$ cat src/rtl/uii2c_pkg.sv
// Shared I2C definitions: arbiter state encoding, requester limits and the
// per-requester transaction descriptor.
package uii2c_pkg;

    localparam int NREQ_MAX = 4;

    typedef enum logic [1:0] {
        ST_IDLE  = 2'd0,
        ST_ISSUE = 2'd1,
        ST_WAIT  = 2'd2,
        ST_DONE  = 2'd3
    } i2c_state_e;

    typedef struct packed {
        logic [31:0] wr_data;
        logic [7:0]  wr_cnt;
        logic [7:0]  rd_cnt;
        logic        mode;
    } xact_t;

    // Owner index width for a given requester count (2 -> 1 bit, 3..4 -> 2 bits).
    function automatic int idx_w(input int n);
        return (n > 2) ? 2 : 1;
    endfunction

endpackage

$ cat src/rtl/uii2c_rr_pick.sv
// Round-robin picker: one-hot grant of the first requester found searching
// upward from (last_owner + 1) mod NREQ.
module uii2c_rr_pick
    import uii2c_pkg::*;
#(
    parameter int NREQ = 2,
    parameter int IW   = 1
) (
    input  logic [NREQ-1:0] req,
    input  logic [IW-1:0]   last_owner,
    output logic [NREQ-1:0] gnt
);

    logic [IW:0]     sh;
    logic [NREQ-1:0] rot;
    logic [NREQ-1:0] rot_gnt;

    // Rotate so the search start sits at bit 0, take the lowest set bit, rotate
    // back. sh is 1..NREQ, so the doubled vector covers every rotation.
    always_comb begin
        sh      = {1'b0, last_owner} + {{IW{1'b0}}, 1'b1};
        rot     = NREQ'({req, req} >> sh);
        rot_gnt = rot & (-rot);
        gnt     = NREQ'(({rot_gnt, rot_gnt} << sh) >> NREQ);
    end

endmodule

$ cat src/rtl/uii2c_arb.sv
// Round-robin arbiter sharing one I2C master between NREQ requesters:
// grant, strobe iic_en until busy rises (or timeout), wait for busy to fall.
module uii2c_arb
    import uii2c_pkg::*;
#(
    parameter int          NREQ   = 2,
    parameter logic [15:0] TO_CYC = 16'd2047
) (
    input  logic                 clk_i,
    input  logic                 rst_i,
    input  logic [NREQ-1:0]      req_i,
    input  logic [32*NREQ-1:0]   wr_data_i,
    input  logic [8*NREQ-1:0]    wr_cnt_i,
    input  logic [8*NREQ-1:0]    rd_cnt_i,
    input  logic [NREQ-1:0]      mode_i,
    output logic [NREQ-1:0]      gnt_o,
    output logic [NREQ-1:0]      done_o,
    output logic [NREQ-1:0]      err_o,
    output logic [7:0]           rd_data_o,
    output logic                 iic_en_o,
    output logic [31:0]          iic_wr_data_o,
    output logic [7:0]           iic_wr_cnt_o,
    output logic [7:0]           iic_rd_cnt_o,
    output logic                 iic_mode_o,
    input  logic                 iic_busy_i,
    input  logic [7:0]           iic_rd_data_i
);

    localparam int IW = idx_w(NREQ);

    i2c_state_e          state_q, state_d;
    xact_t [NREQ-1:0]    req_x;
    xact_t               sel_x, xact_q;
    logic [NREQ-1:0]     pick;
    logic [IW-1:0]       pick_idx, owner_q, last_owner_q;
    logic [15:0]         cnt_q, cnt_nxt;
    logic                grant_go, timeout;

    for (genvar k = 0; k < NREQ; k++) begin : g_req
        assign req_x[k] = '{
            wr_data: wr_data_i[32*k +: 32],
            wr_cnt:  wr_cnt_i[8*k +: 8],
            rd_cnt:  rd_cnt_i[8*k +: 8],
            mode:    mode_i[k]
        };
    end

    uii2c_rr_pick #(
        .NREQ (NREQ),
        .IW   (IW)
    ) u_pick (
        .req        (req_i),
        .last_owner (last_owner_q),
        .gnt        (pick)
    );

    always_comb begin
        sel_x    = '0;
        pick_idx = '0;
        for (int k = 0; k < NREQ; k++) begin
            if (pick[k]) begin
                sel_x    = req_x[k];
                pick_idx = IW'(k);
            end
        end
    end

    assign grant_go = (|req_i) && !iic_busy_i;
    assign cnt_nxt  = (cnt_q >= TO_CYC) ? TO_CYC : cnt_q + 16'd1;
    assign timeout  = !iic_busy_i && (cnt_nxt == TO_CYC);

    always_ff @(posedge clk_i) begin
        if (rst_i) state_q <= ST_IDLE;
        else       state_q <= state_d;
    end

    always_comb begin
        state_d = state_q;
        case (state_q)
            ST_IDLE:  if (grant_go) state_d = ST_ISSUE;
            ST_ISSUE: begin
                if (iic_busy_i)   state_d = ST_WAIT;
                else if (timeout) state_d = ST_DONE;
            end
            ST_WAIT:  if (!iic_busy_i) state_d = ST_DONE;
            ST_DONE:  state_d = ST_IDLE;
            default:  state_d = ST_IDLE;
        endcase
    end

    // done_o/err_o are set on the edge entering DONE so they coincide with it.
    always_ff @(posedge clk_i) begin
        if (rst_i) begin
            gnt_o        <= '0;
            done_o       <= '0;
            err_o        <= '0;
            rd_data_o    <= '0;
            iic_en_o     <= 1'b0;
            xact_q       <= '0;
            owner_q      <= '0;
            last_owner_q <= IW'(NREQ - 1);
            cnt_q        <= '0;
        end else begin
            done_o <= '0;
            err_o  <= '0;
            case (state_q)
                ST_IDLE: begin
                    if (grant_go) begin
                        gnt_o    <= pick;
                        owner_q  <= pick_idx;
                        xact_q   <= sel_x;
                        iic_en_o <= 1'b1;
                        cnt_q    <= '0;
                    end
                end
                ST_ISSUE: begin
                    if (iic_busy_i) begin
                        iic_en_o <= 1'b0;
                    end else begin
                        cnt_q <= cnt_nxt;
                        if (timeout) begin
                            iic_en_o <= 1'b0;
                            done_o   <= gnt_o;
                            err_o    <= gnt_o;
                        end
                    end
                end
                ST_WAIT: begin
                    if (!iic_busy_i) begin
                        rd_data_o <= iic_rd_data_i;
                        done_o    <= gnt_o;
                    end
                end
                ST_DONE: begin
                    gnt_o        <= '0;
                    last_owner_q <= owner_q;
                end
                default: ;
            endcase
        end
    end

    assign iic_wr_data_o = xact_q.wr_data;
    assign iic_wr_cnt_o  = xact_q.wr_cnt;
    assign iic_rd_cnt_o  = xact_q.rd_cnt;
    assign iic_mode_o    = xact_q.mode;

endmodule

$ cat config.mk
export PLATFORM = ihp-sg13g2
export DESIGN_NAME = uii2c_arb
export DESIGN_NICKNAME = d
export VERILOG_FILES = /design/src/rtl/uii2c_pkg.sv /design/src/rtl/uii2c_rr_pick.sv /design/src/rtl/uii2c_arb.sv
export SDC_FILE = /design/constraint.sdc
export NUM_CORES = 1
export LEC_CHECK = 0
export ABC_AREA = 1
export CAP_MARGIN = 15
export CORE_AREA = 17 17 124 127
export DETAILED_ROUTE_END_ITERATION = 10
export DIE_AREA = 0 0 141 144
export DONT_BUFFER_PORTS = 1
export MAX_ROUTING_LAYER = Metal4
export PLACE_DENSITY = 0.79
export SYNTH_ARGS = -nofsm -noshare
export SYNTH_HDL_FRONTEND = slang
export SYNTH_HIERARCHICAL = 1
export SYNTH_SLANG_ARGS = --single-unit
export TNS_END_PERCENT = 30
$ cat constraint.sdc
create_clock -name clk_i -period 3.55 [get_ports clk_i]
set_input_delay 0.71 -clock clk_i [delete_from_list [all_inputs] [get_ports clk_i]]
set_output_delay 0.71 -clock clk_i [all_outputs]
set_load 0.05 [all_outputs]
$ cat ihp-sg13g2_excerpts/config.mk
# Some lines of ihp-sg13g2/config.mk
# A value set with ?= is a default, which the design's own settings replace.
export DONT_USE_CELLS += \
sg13g2_lgcp_1 \
sg13g2_sighold \
sg13g2_slgcp_1 \
sg13g2_dfrbp_2
export CORE_MARGIN ?= 17.5
export PLACE_DENSITY ?= 0.65
export MIN_ROUTING_LAYER    ?= Metal2
export MAX_ROUTING_LAYER    ?= Metal5
$ cat ihp-sg13g2_excerpts/tech.lef
# Some lines of ihp-sg13g2/lef/sg13g2_tech.lef
LAYER Metal2
  TYPE ROUTING ;
  DIRECTION VERTICAL ;
  PITCH 0.48 ;
  WIDTH 0.20 ;
END Metal2
LAYER Metal3
  TYPE ROUTING ;
  DIRECTION HORIZONTAL ;
  PITCH 0.42 ;
  WIDTH 0.20 ;
END Metal3
LAYER Metal4
  TYPE ROUTING ;
  DIRECTION VERTICAL ;
  PITCH 0.48 ;
  WIDTH 0.20 ;
END Metal4
LAYER Metal5
  TYPE ROUTING ;
  DIRECTION HORIZONTAL ;
  PITCH 0.42 ;
  WIDTH 0.20 ;
END Metal5
# Some lines of ihp-sg13g2/lef/sg13g2_stdcell.lef
SITE CoreSite
  CLASS CORE ;
  SIZE 0.48 BY 3.78 ;
END CoreSite
$ cat ihp-sg13g2_excerpts/setRC.tcl
# Some lines of ihp-sg13g2/setRC.tcl
# kohm/um and pF/um, for estimates until the routed wires are extracted.
set_layer_rc -layer Metal2 -resistance 2.53519E-03 -capacitance 1.69121E-04
set_layer_rc -layer Metal3 -resistance 1.54329E-03 -capacitance 1.82832E-04
set_layer_rc -layer Metal4 -resistance 6.31424E-04 -capacitance 1.66454E-04
set_layer_rc -layer Metal5 -resistance 6.84051E-04 -capacitance 8.57431E-05
set_wire_rc -signal -resistance 2.07259E-03 -capacitance 1.73072E-04
set_wire_rc -clock -resistance 2.48603E-03 -capacitance 1.44812E-04
$ cat ihp-sg13g2_excerpts/cells.lib
/* Parts of the Liberty data used for synthesis and timing (excerpt, values as in the source).
   Cells: for some kinds of gate, the type with the most instances after synthesis of run 1. It also
   covers part of the worst setup path after layout of run 1. Some of that path's arcs have their
   delay table, with only the index points near the path's slews and loads. The other tables are
   samples, cut to their first index points. Everything else is left out. */
/* ihp-sg13g2/lib/sg13g2_stdcell_typ_1p20V_25C.lib */
library (sg13g2_stdcell_typ_1p20V_25C) {
  delay_model : table_lookup;
  capacitive_load_unit (1,pf);
  leakage_power_unit : "1pW";
  time_unit : "1ns";
  voltage_unit : "1V";
  nom_temperature : 25;
  nom_voltage : 1.2;
  operating_conditions (sg13g2_stdcell_typ_1p20V_25C) {
    process : 1;
    temperature : 25;
    voltage : 1.2;
  }
  lu_table_template (TIMING_DELAY_7x7ds1) {
    variable_1 : input_net_transition;
    variable_2 : total_output_net_capacitance;
  }
  power_lut_template (passive_POWER_7x1ds1) {
    variable_1 : input_transition_time;
  }
  cell (sg13g2_a21oi_1) {
    area : 9.072;
    cell_leakage_power : 114.477;
    pin (Y) {
      direction : "output";
      function : "!((A1*A2)+B1)";
      max_capacitance : 0.3;
      timing () {
        related_pin : "A1";
        timing_sense : negative_unate;
        timing_type : combinational;
        cell_fall (TIMING_DELAY_7x7ds1) {
          index_1 ("0.0186, 0.0966, 0.174");
          index_2 ("0.001, 0.0234");
          values ( \
            "0.0394872, 0.134277", \
            "0.0686326, 0.176287", \
            "0.0868663, 0.213236" \
          );
        }
      }
    }
    pin (A1) {
      direction : "input";
      capacitance : 0.00301392;
    }
    pin (A2) {
      direction : "input";
      capacitance : 0.00304949;
    }
    pin (B1) {
      direction : "input";
      capacitance : 0.00287829;
    }
  }
  cell (sg13g2_buf_1) {
    area : 7.2576;
    cell_leakage_power : 110.317;
    pin (X) {
      direction : "output";
      function : "A";
      max_capacitance : 0.3;
    }
    pin (A) {
      direction : "input";
      capacitance : 0.00226339;
    }
  }
  cell (sg13g2_dfrbpq_1) {
    area : 48.9888;
    cell_leakage_power : 510.516;
    pin (Q) {
      direction : "output";
      function : "IQ";
      max_capacitance : 0.3;
      timing () {
        related_pin : "CLK";
        timing_sense : non_unate;
        timing_type : rising_edge;
        cell_rise (TIMING_DELAY_7x7ds1) {
          index_1 ("0.0186, 0.0966, 0.174");
          index_2 ("0.001, 0.0234, 0.039");
          values ( \
            "0.156312, 0.221556, 0.264872", \
            "0.193883, 0.259702, 0.303134", \
            "0.219552, 0.28525, 0.328671" \
          );
        }
      }
    }
    pin (CLK) {
      direction : "input";
      capacitance : 0.00276968;
      internal_power () {
        rise_power (passive_POWER_7x1ds1) {
          index_1 ("0.0186, 0.0966, 0.174");
          values ( \
            "0.0110468, 0.0106605, 0.0106869" \
          );
        }
      }
    }
    pin (D) {
      direction : "input";
      capacitance : 0.00141962;
    }
    pin (RESET_B) {
      direction : "input";
      capacitance : 0.00508666;
    }
    ff (IQ,IQN) {
      clear : "RESET_B'";
      clocked_on : "CLK";
      next_state : "D";
    }
  }
  cell (sg13g2_inv_1) {
    area : 5.4432;
    cell_leakage_power : 63.0032;
    pin (Y) {
      direction : "output";
      function : "!(A)";
      max_capacitance : 0.3;
    }
    pin (A) {
      direction : "input";
      capacitance : 0.00286745;
    }
  }
  cell (sg13g2_nand2_1) {
    area : 7.2576;
    cell_leakage_power : 81.2456;
    pin (Y) {
      direction : "output";
      function : "!(A*B)";
      max_capacitance : 0.3;
      timing () {
        related_pin : "A";
        timing_sense : negative_unate;
        timing_type : combinational;
        cell_rise (TIMING_DELAY_7x7ds1) {
          index_1 ("0.0186, 0.0966, 0.174");
          index_2 ("0.001, 0.0234");
          values ( \
            "0.022718, 0.0868603", \
            "0.0437056, 0.129513", \
            "0.0541793, 0.163308" \
          );
        }
        cell_fall (TIMING_DELAY_7x7ds1) {
          index_1 ("0.0186, 0.0966, 0.174");
          index_2 ("0.001, 0.0234");
          values ( \
            "0.0301493, 0.124142", \
            "0.0529312, 0.165599", \
            "0.0657727, 0.201198" \
          );
        }
      }
    }
    pin (A) {
      direction : "input";
      capacitance : 0.00288593;
    }
    pin (B) {
      direction : "input";
      capacitance : 0.00297812;
    }
  }
  cell (sg13g2_nand2b_1) {
    area : 9.072;
    pin (Y) {
      direction : "output";
      function : "!(!A_N*B)";
      max_capacitance : 0.3;
      timing () {
        related_pin : "B";
        timing_sense : negative_unate;
        timing_type : combinational;
        cell_rise (TIMING_DELAY_7x7ds1) {
          index_1 ("0.0966, 0.174, 0.3294, 0.6408");
          index_2 ("0.001, 0.0234");
          values ( \
            "0.0523392, 0.133828", \
            "0.0661732, 0.168479", \
            "0.0846568, 0.222798", \
            "0.107456, 0.302077" \
          );
        }
      }
    }
    pin (A_N) {
      direction : "input";
      capacitance : 0.00224218;
    }
    pin (B) {
      direction : "input";
      capacitance : 0.00302537;
    }
  }
  cell (sg13g2_nand4_1) {
    area : 10.8864;
    pin (Y) {
      direction : "output";
      function : "!(A*B*C*D)";
      max_capacitance : 0.3;
      timing () {
        related_pin : "A";
        timing_sense : negative_unate;
        timing_type : combinational;
        cell_fall (TIMING_DELAY_7x7ds1) {
          index_1 ("0.174, 0.3294, 0.6408");
          index_2 ("0.0234, 0.039, 0.0648");
          values ( \
            "0.302745, 0.426483, 0.629321", \
            "0.362824, 0.492718, 0.69756", \
            "0.458366, 0.607765, 0.829731" \
          );
        }
      }
    }
    pin (A) {
      direction : "input";
      capacitance : 0.00287103;
    }
    pin (B) {
      direction : "input";
      capacitance : 0.00301034;
    }
    pin (C) {
      direction : "input";
      capacitance : 0.00302907;
    }
    pin (D) {
      direction : "input";
      capacitance : 0.00299934;
    }
  }
  cell (sg13g2_nor2_1) {
    area : 7.2576;
    pin (Y) {
      direction : "output";
      function : "!(A+B)";
      max_capacitance : 0.3;
      timing () {
        related_pin : "A";
        timing_sense : negative_unate;
        timing_type : combinational;
        cell_rise (TIMING_DELAY_7x7ds1) {
          index_1 ("0.0186, 0.0966");
          index_2 ("0.001, 0.0234");
          values ( \
            "0.0419479, 0.172917", \
            "0.0656106, 0.20404" \
          );
        }
      }
    }
    pin (A) {
      direction : "input";
      capacitance : 0.00304068;
    }
    pin (B) {
      direction : "input";
      capacitance : 0.00291906;
    }
  }
}
* The excerpt's cells in the synthesized netlist of run 1
** Instances and area
- nand2_1 :: number 80, area of all instances 580.6 µm²
- dfrbpq_1 :: number 79, area of all instances 3870.1 µm²
- a21oi_1 :: number 71, area of all instances 644.1 µm²
- inv_1 :: number 29, area of all instances 157.9 µm²
- buf_1 :: number 26, area of all instances 188.7 µm²
- nor2_1 :: number 17, area of all instances 123.4 µm²
- nand2b_1 :: number 3, area of all instances 27.2 µm²
- nand4_1 :: number 1, area of all instances 10.9 µm²
- other types (16) :: number 103, area of all instances 1099.4 µm²
- all cells :: number 409, area of all instances 6702.3 µm²

* Cell delays on the worst setup path of the routed design of run 1
Extracted parasitics: loads include the wires, and delays are computed at the effective capacitance, not at the whole load.
** Launch
- Path type :: register -> register
- Clock arrival at the launching flip-flop :: 0.3303 ns
** Arc by arc
- dfrbpq_1 :: arc CLK to Q, transitions rise to rise, wire delay to the input 0.0000 ns, input slew 0.0328 ns, fanout 4, load 0.0197 pF, arc delay 0.2177 ns
- nand2_2 :: arc B to Y, transitions rise to fall, wire delay to the input 0.0001 ns, input slew 0.0874 ns, fanout 3, load 0.0169 pF, arc delay 0.0930 ns
- nor3_2 :: arc C to Y, transitions fall to rise, wire delay to the input 0.0002 ns, input slew 0.0698 ns, fanout 4, load 0.0175 pF, arc delay 0.1376 ns
- nand3_1 :: arc A to Y, transitions rise to fall, wire delay to the input 0.0002 ns, input slew 0.1441 ns, fanout 3, load 0.0178 pF, arc delay 0.1986 ns
- nor3_2 :: arc C to Y, transitions fall to rise, wire delay to the input 0.0002 ns, input slew 0.1795 ns, fanout 5, load 0.0242 pF, arc delay 0.2015 ns
- nand4_1 :: arc A to Y, transitions rise to fall, wire delay to the input 0.0003 ns, input slew 0.1958 ns, fanout 6, load 0.0269 pF, arc delay 0.3392 ns
- nand2b_1 :: arc B to Y, transitions fall to rise, wire delay to the input 0.0003 ns, input slew 0.3263 ns, fanout 2, load 0.0076 pF, arc delay 0.1248 ns
- nand2_1 :: arc A to Y, transitions rise to fall, wire delay to the input 0.0000 ns, input slew 0.0959 ns, fanout 1, load 0.0036 pF, arc delay 0.0657 ns
- nor2_1 :: arc A to Y, transitions fall to rise, wire delay to the input 0.0000 ns, input slew 0.0460 ns, fanout 1, load 0.0044 pF, arc delay 0.0702 ns
- nand3_1 :: arc A to Y, transitions rise to fall, wire delay to the input 0.0000 ns, input slew 0.0573 ns, fanout 4, load 0.0236 pF, arc delay 0.1992 ns
- nand2_2 :: arc A to Y, transitions fall to rise, wire delay to the input 0.0005 ns, input slew 0.2105 ns, fanout 3, load 0.0120 pF, arc delay 0.0805 ns
- nand3_1 :: arc A to Y, transitions rise to fall, wire delay to the input 0.0001 ns, input slew 0.0649 ns, fanout 1, load 0.0045 pF, arc delay 0.0812 ns
- nand2_1 :: arc A to Y, transitions fall to rise, wire delay to the input 0.0000 ns, input slew 0.0695 ns, fanout 1, load 0.0062 pF, arc delay 0.0546 ns
- a21oi_1 :: arc A1 to Y, transitions rise to fall, wire delay to the input 0.0001 ns, input slew 0.0684 ns, fanout 1, load 0.0027 pF, arc delay 0.0657 ns
** At the end point
- Arrival time :: 2.2621 ns
- Data required time :: 3.7588 ns
- Path slack :: 1.4966 ns

==> results.md, run 1 <==
Worst setup path:
- The longest individual stage delay on the worst path is 0.34 ns.
- Traced cell by cell, the critical path runs through nand2_2 -> nor3_2 -> nand3_1 -> nor3_2 -> nand4_1 -> nand2b_1 -> nand2_1 -> nor2_1 -> nand3_1 -> nand2_2 -> nand3_1 -> nand2_1 -> a21oi_1.
- In this run the worst path has a maximum fanout of 6.
- The standard cell with the maximum stage delay on the critical path is sg13g2_nand4_1.
- The worst setup path is launched from a flip-flop.
- The number of buffers and inverters on the critical path is 0.
- Data arrives at the worst endpoint at 2.26 ns.
- In this design, the largest share of critical-path delay is due to simple AND/OR/NAND/NOR gates.
- The critical path is of the reg2reg type.
- STA classifies the critical path endpoint as a flip-flop.
- Data on the critical path is required at its endpoint by 3.76 ns.
- The most common cell type on the critical path is sg13g2_nand3_1.

Route:
- The total number of vias is 3050.
- The number of DRC markers in iteration 0 is 149.
- The average wire per standard cell is 27.6 um.
- The average vias per placed instance is 6.06.
- The post-detailed-route DRC marker count is 0.
- The final wirelength is 13.9 mm.
- The number of search-and-repair iterations in the first detailed-routing pass is 4.
- The count of nets left with antenna violations once routing finished came out at 0.

Cells and area:
- After the flow finishes, the layout carries non-filler instances totaling 503.
- In the final layout, the multi-input gates occupy 2470 um^2.
- The filler cell count is 562.
- Leaving out fill and tap cells, the most frequent cell in the layout is sg13g2_nand2_1.
- Leaving out fill and tap cells, the most frequent cells in the layout are sg13g2_nand2_1 (80), sg13g2_dfrbpq_1 (79), sg13g2_tiehi (79), sg13g2_a21oi_1 (71), sg13g2_a22oi_1 (51).
- The post-route netlist has 5.17% of its cells at a drive strength greater than 1.
- With fillers left out, the area of the finished cells amounts to 7650 um^2.
- The net count of the finished layout is 615.
- The area added between synthesis and finish is 14.2%.
- The number of antenna diodes is 0.
- The sequential cell area in the final layout is 3870 um^2.

Global routing:
- Entering global routing, the biggest net connects 63 pins.
- Global routing consumed, over all layers together, 12.8% of the routing resources.
- The first-pass GRT wire length is 21.1 mm.
- The number of antenna violations at the first check in global routing is 0.
- The number of global-route vias before repair is 3143.
- The final global-route overflow total is 0.

CTS:
- Gates resized during post-CTS repair numbered 0.
- The CTS tree is done.
- For the worst-skew pair, the clock arrives at the later sink with an insertion delay of 0.33 ns.
- Counting every sink on the clock net gives 79.
- The number of buffers inserted during clock tree synthesis is 17.
- Once the clock tree was built, the setup fixing pass inserted 0 buffers.
- After clock tree synthesis, the clock-pin slew on the worst setup and hold paths is 0.03 ns.
- The number of buffers inserted for hold repair after clock tree synthesis is 0.
- The H-tree was split into 4 levels.
- The CTS root buffer is sg13g2_buf_4.
- The buffer depth of the longest clock path is 2.

STA:
- The total count of max-transition violations in the final report came to 0.
- Setup repair after global routing left no endpoint under its margin.
- The final worst-path cycle share is 57.8%.
- Setup violations remaining at the end of the flow were counted as 0.
- The max-fanout violation count is 1.
- The number of hold violations in the final report was 0.
- At the pin with the least slew margin, the transition time is 0.326 ns.
- The worst pin sits at a relative slew slack of 87.0%.
- Setup total negative slack on the finished layout was measured at 0 ns.
- The shortest period the worst path allows is 2.05 ns.
- Across the routed clock network, the largest skew measured is 0.00284 ns.
- The highest achievable clock rate is 487 MHz.

Pwr:
- The static power due to leakage is 256 nW.
- Combinational logic burns 6.5% of the power.
- For this design the total switching power over the nets is 428 uW.
- Net switching is 20.4% of the power.
- Of the total power, registers draw 67.0%.
- The worst-case IR drop observed on VDD is 3060 uV.
- Of the total power, the clock network draws 26.5%.
- The cell-internal power is 1.67 mW.
- The total power density per cell area is 274 nW/um^2.
- Overall power consumption after layout is estimated at 2.10 mW.

Synthesis:
- The Yosys step of the flow raised 4 warnings.
- Synthesis inferred 79 register bits.
- Counting every instance in the synthesized netlist gives 409.
- Each instance of the synthesized netlist takes up on average 16.4 um^2.
- The number of distinct library cells after synthesis is 24.
- Summing every instance area after synthesis gives 6700 um^2.
- Summing the sequential cell areas from Yosys gives 57.7% of the chip area.

Floorplanning:
- The number of cell rows is 28.
- The number of tap cells added at floorplan is 0.
- The initial utilization of the core area, before any placement, comes to 59.4%.
- The top-level I/O count is 175.
- The area inside the core boundary is 11300 um^2.
- The floorplan die area is 20300 um^2.
- The floorplan step set the die height to 144 um.
- Measured along the x axis, the die boundary spans 141 um.

Outcome:
- The flow ran to the end, but the final reports show violations.
- The final reports fail on max-fanout violations.

Placement:
- The number of placed instances, taps included, is 485.
- The placer's final routability congestion estimate is 0.752.
- The placed cell area is 7260 um^2.
- The wire-length estimate of the detail-placed layout is 11.4 mm.
- The number of input and output port buffers inserted is 0.

Min path:
- The class of the tightest hold or removal check is reg2reg.

Run:
- Across the run, the number of max-cap violations was 0.
final timing paths:
check                 from       end  slack (ns)  depth (start not counted)
hold reg to reg   cnt_q[6]  cnt_q[6]        0.30                          2
setup / recovery  cnt_q[0]  iic_en_o        1.50                         13
hold / removal    cnt_q[6]  cnt_q[6]        0.30                          2
setup reg to reg  cnt_q[0]  iic_en_o        1.50                         13
cell families after synthesis:
group / after synthesis / share of synthesized area, %
simple gates: 122 / 14.5
compound gates: 146 / 21.2
buf+inv: 56 / 5.33
other cells: 1 / 0.108
xor+xnor: 5 / 1.08
flops: 79 / 57.7
flip-flops by register name, summed over array words and instances (netlist names):
| name | count |
|---|---|
| rd_data_o | 8 |
| err_o | 2 |
| iic_mode_o | 1 |
| owner_q | 1 |
| cnt_q | 11 |
| gnt_o | 2 |
| state_q | 2 |
| iic_wr_cnt_o | 8 |
| iic_rd_cnt_o | 8 |
| iic_en_o | 1 |
| iic_wr_data_o | 32 |
| last_owner_q | 1 |
| done_o | 2 |
Yosys cell counts (all sizes together):
cell    number  area share (%)
xor2         1            0.22
and3         1            0.19
nand3        5            0.68
nand4        1            0.16
dfrbpq      79              58
tiehi        1            0.11
nor2        18             2.0
nor2b        2            0.27
a21o         1            0.19
and4         1            0.22
o21ai       22             3.0
a22oi       51             8.3
xnor2        4            0.87
buf         26             2.8
a21oi       72             9.8
nand2       83             9.2
inv         30             2.5
nand2b       3            0.41
nor3         8             1.4
routing by layer:
layer	up-vias	GRT usage, %	wire length, um
Metal4	0	0.375	434
Metal2	1395	23.0	7410
Metal1	1587	-	-
Metal5	-	-	0
Metal3	68	14.7	6050
power groups by stage:
stage / Clock (mW) / Combinational [mW] / Sequential (mW)
after floorplan: 0 / 0.111 / 1.40
after global placement: 0 / 0.128 / 1.42
after detailed placement: 0 / 0.133 / 1.42
after CTS: 0.570 / 0.133 / 1.41
after global routing: 0.605 / 0.155 / 1.41
final: 0.557 / 0.136 / 1.41
tightest hold or removal path, delay by kind of cell (launching register included):
| kind | cells | cell delay [ns] |
|---|---|---|
| DFF | 1 | 0.18 |
| AOI/OAI and AO/OA | 1 | 0.06 |
| and+or+nand+nor | 1 | 0.04 |
area by class of cell:
type                    instances  area share [%]
repair buffers                 24            2.28
clock inverters                 1          0.0711
inverters                      30            2.20
clock buffers                  17            5.12
flip-flops and latches         79            50.6
tie cells                      79            7.49
multi-input cells             273            32.3
metrics by stage:
step / util [%] / worst slack [ns] / hold WS [ns]
after floorplan: - / 1.75 / 0.277
after global placement: 64.3 / 1.41 / 0.291
after detailed placement: 64.3 / 1.28 / 0.293
after CTS: 67.9 / 1.49 / 0.303
after global routing: 67.9 / 1.26 / 0.320
final: 67.9 / 1.50 / 0.300
Power figures use the tool's default switching activity.
==> run 2, diff against run 1 <==
--- a/config.mk
+++ b/config.mk
@@ -7,12 +7,12 @@
 export LEC_CHECK = 0
 export ABC_AREA = 1
 export CAP_MARGIN = 15
-export CORE_AREA = 17 17 124 127
+export CORE_AREA = 17 17 129 132
 export DETAILED_ROUTE_END_ITERATION = 10
-export DIE_AREA = 0 0 141 144
+export DIE_AREA = 0 0 146 149
 export DONT_BUFFER_PORTS = 1
 export MAX_ROUTING_LAYER = Metal4
-export PLACE_DENSITY = 0.79
+export PLACE_DENSITY = 0.76
 export SYNTH_ARGS = -nofsm -noshare
 export SYNTH_HDL_FRONTEND = slang
 export SYNTH_HIERARCHICAL = 1
==> constraint.sdc (replaced) <==
create_clock -name clk_i -period 1.8 [get_ports clk_i]
set_input_delay 0.36 -clock clk_i [delete_from_list [all_inputs] [get_ports clk_i]]
set_output_delay 0.36 -clock clk_i [all_outputs]
set_load 0.05 [all_outputs]
==> results.md, run 2 (synthesized netlist as in run 1, its figures left out) <==
STA:
- Unrepaired setup endpoints after global routing: true (was false).
- The setup TNS is 0 ns (unchanged).
- The total setup violations reported at the end of the flow came to 0 (unchanged).
- The max-fanout violation count is 1 (unchanged).
- The number of hold violations in the final report was 0 (unchanged).
- The worst max-slew margin expressed relative to the limit is 88.7% (was 87.0%).
- The final worst-path cycle share came to 96.8% (was 57.8%).
- The shortest period the worst path allows came to 1.74 ns (was 2.05 ns).
- The highest achievable clock rate came to 574 MHz (was 487 MHz).
- The transition time at the pin with the least slew margin is 0.284 ns (was 0.326 ns).
- The total count of max-transition violations in the final report came to 0 (unchanged).
- The final worst clock skew came to 0.00292 ns (was 0.00284 ns).

Cells and area:
- The area added between synthesis and finish is 18.4% (was 14.2%).
- Highest-count cells in the layout ignoring fill and taps: sg13g2_tiehi (79), sg13g2_nand2_1 (78), sg13g2_dfrbpq_1 (77), sg13g2_a21oi_1 (68), sg13g2_a22oi_1 (51) (was sg13g2_nand2_1 (80), sg13g2_dfrbpq_1 (79), sg13g2_tiehi (79), sg13g2_a21oi_1 (71), sg13g2_a22oi_1 (51)).
- The most frequent standard cell in the layout excluding fill and tap cells is sg13g2_tiehi (was sg13g2_nand2_1).
- The net count of the finished layout came to 637 (was 615).
- The final cell count without fillers is 525 (was 503).
- The post-route core utilization is 65.0% (was 67.9%).
- The number of flip-flops under the largest register name is 32 (unchanged).
- The share of cells above drive strength 1 is 8.76% (was 5.17%).
- The filler cell count came to 622 (was 562).
- The number of antenna diodes is 0 (unchanged).

Worst setup path:
- The worst setup slack for register-to-register paths came to 0.06 ns (was 1.50 ns).
- The endpoint type of the worst setup path is a flip-flop (unchanged).
- The required arrival time at the worst endpoint is 2.01 ns (was 3.76 ns).
- The start-to-end type of the worst setup path is reg2reg (unchanged).
- The critical path arrival is 1.95 ns (was 2.26 ns).
- The launching element type of the critical path was a flip-flop (unchanged).
- The cell depth of the worst flop-to-flop path is 14 (was 13).
- The terminus of the critical flop-to-flop path is iic_en_o (unchanged).
- The source of the worst register-to-register timing path is cnt_q[1] (was cnt_q[0]).
- The maximum fanout along the worst path was 5 (was 6).

Route:
- The post-detailed-route DRC marker count is 0 (unchanged).
- The final wirelength came to 14.6 mm (was 13.9 mm).
- The average wire per standard cell is 27.8 um (was 27.6 um).
- The total number of vias came to 3249 (was 3050).
- The number of nets with antenna violations after routing came to 0 (unchanged).
- The number of search-and-repair iterations in the first detailed-routing pass is 4 (unchanged).
- The number of DRC markers in iteration 0 is 210 (was 149).
- The average vias per placed instance is 6.19 (was 6.06).

Floorplanning:
- The die extent in x came to 146 um (was 141 um).
- The number of tap cells added at floorplan is 0 (unchanged).
- The top-level I/O count was 175 (unchanged).
- The die span in y is 149 um (was 144 um).
- The number of cell rows is 29 (was 28).
- The starting density of the core is 54.9% (was 59.4%).
- The floorplan die area was 21800 um^2 (was 20300 um^2).
- The area inside the core boundary is 12200 um^2 (was 11300 um^2).

CTS:
- The CTS H-tree depth is 4 (unchanged).
- The latest clock arrival within the worst-skew pair came to 0.33 ns (about the same).
- The number of buffers inserted for hold repair after clock tree synthesis is 0 (unchanged).
- The CTS root buffer is sg13g2_buf_4 (unchanged).
- The number of buffers inserted during clock tree synthesis came to 17 (unchanged).
- The buffer depth of the longest clock path is 2 (unchanged).
- The CTS tree was done (unchanged).
- The clock transition time at the flip-flop clock pins of the worst setup and hold paths is 0.03 ns (about the same).
- The number of clock sinks seen by CTS was 79 (unchanged).

Global routing:
- The final global-route overflow total was 0 (unchanged).
- The number of antenna violations at the first check in global routing is 0 (unchanged).
- The maximum number of pins on one net before global-route repair is 63 (unchanged).
- The aggregate global-route resource usage is 12.4% (was 12.8%).
- The number of global-route vias before repair is 3242 (was 3143).
- The first-pass GRT wire length is 21.5 mm (was 21.1 mm).

Outcome:
- Violated checks: max-fanout violations (unchanged).
- Run status: finished, violations left (unchanged).

Pwr:
- The static power due to leakage is 302 nW (was 256 nW).
- The post-route total power is 4.17 mW (was 2.10 mW).
- The worst supply voltage drop on vdd is 8660 uV (was 3060 uV).
- The total power density per cell area is 525 nW/um^2 (was 274 nW/um^2).

Min path:
- The worst min-delay path endpoint is iic_wr_cnt_o[7] (was cnt_q[6]).
- The class of the tightest hold or removal check is in2reg (was reg2reg).
- The start point of the worst hold path is rst_i (was cnt_q[6]).
- The instance count along the most critical hold path was 1 (was 2).

Placement:
- The number of input and output port buffers inserted is 0 (unchanged).
- The number of placed instances with taps included is 493 (was 485).
- The placer's final routability congestion estimate is 0.722 (was 0.752).
- The HPWL after detailed placement is 11.5 mm (was 11.4 mm).

Run:
- The max capacitance violation total is 0 (unchanged).
==> run 2: cell types whose count changed in the layout (fill, tap and decap cells not counted), sizes merged <==
cell  change
buf      +22
==> run 2: worst max-delay path, cell delays in order (launching register included) <==
cell and delay [ns]:
sg13g2_dfrbpq_2 0.20, sg13g2_nand2_2 0.08, sg13g2_nor3_2 0.11, sg13g2_nand3_1 0.15, sg13g2_nor3_2 0.18, sg13g2_nand3_1 0.12
sg13g2_buf_4 0.11, sg13g2_nor2_2 0.12, sg13g2_a21oi_2 0.05, sg13g2_nor2b_1 0.08, sg13g2_nand3_1 0.16, sg13g2_nand2_2 0.07
sg13g2_nand3_1 0.08, sg13g2_nand2_1 0.05, sg13g2_a21oi_1 0.06
==> run 2: timing repair <==
| action | CTS | global route |
|---|---|---|
| pin swaps | 3 | 10 |
| setup buffers | 2 | 12 |
| gates resized for setup | 0 | 11 |
| endpoints found under the setup margin | 5 | 7 |
==> run 2: worst max path at each step <==
| stage | startpoint | endpoint | slack, ns | depth (start not counted) |
|---|---|---|---|---|
| after floorplan | cnt_q[0] | iic_en_o | 0.17 | 13 |
| after CTS | cnt_q[0] | iic_en_o | 0.02 | 13 |
| after global placement | cnt_q[0] | iic_en_o | 0.04 | 13 |
| after global routing | cnt_q[1] | iic_en_o | -0.10 | 16 |
| final | cnt_q[1] | iic_en_o | 0.06 | 14 |
| after detailed placement | cnt_q[0] | iic_en_o | -0.06 | 13 |
==> run 2: layer usage <==
layer	wire length [um]	global-route usage, %	part of all wire (%)	up-vias
Metal1	-	-	-	1633
Metal2	7630	22.5	52	1508
Metal3	6500	14.1	45	108
Metal4	466	0.108	3.2	0
Metal5	0	-	0	-
==> run 2: area by class of cell <==
class	instances	area, um^2	area share (%)
Multi-Input combinational cell	273	2510	31.6
Clock inverter	1	5.44	0.0686
Sequential cell	79	3870	48.8
Tie cell	79	573	7.22
Inverter	30	171	2.15
Timing Repair Buffer	46	410	5.17
Clock buffer	17	392	4.94
==> run 2: per-stage QoR <==
stage | area, um^2 | setup WS [ns] | hold WS, ns
finish | 7940 | 0.0580 | 0.0858
global route | 7940 | -0.103 | 0.0735
CTS | 7790 | 0.0153 | 0.0855
detailed placement | 7380 | -0.0610 | 0.297
global placement | 7380 | 0.0398 | 0.291
floorplan | 7270 | 0.173 | 0.277
==> run 2: power by group <==
part           switching, mW  internal (mW)
clock                  0.432          0.670
sequential             0.237           2.54
combinational          0.188          0.102
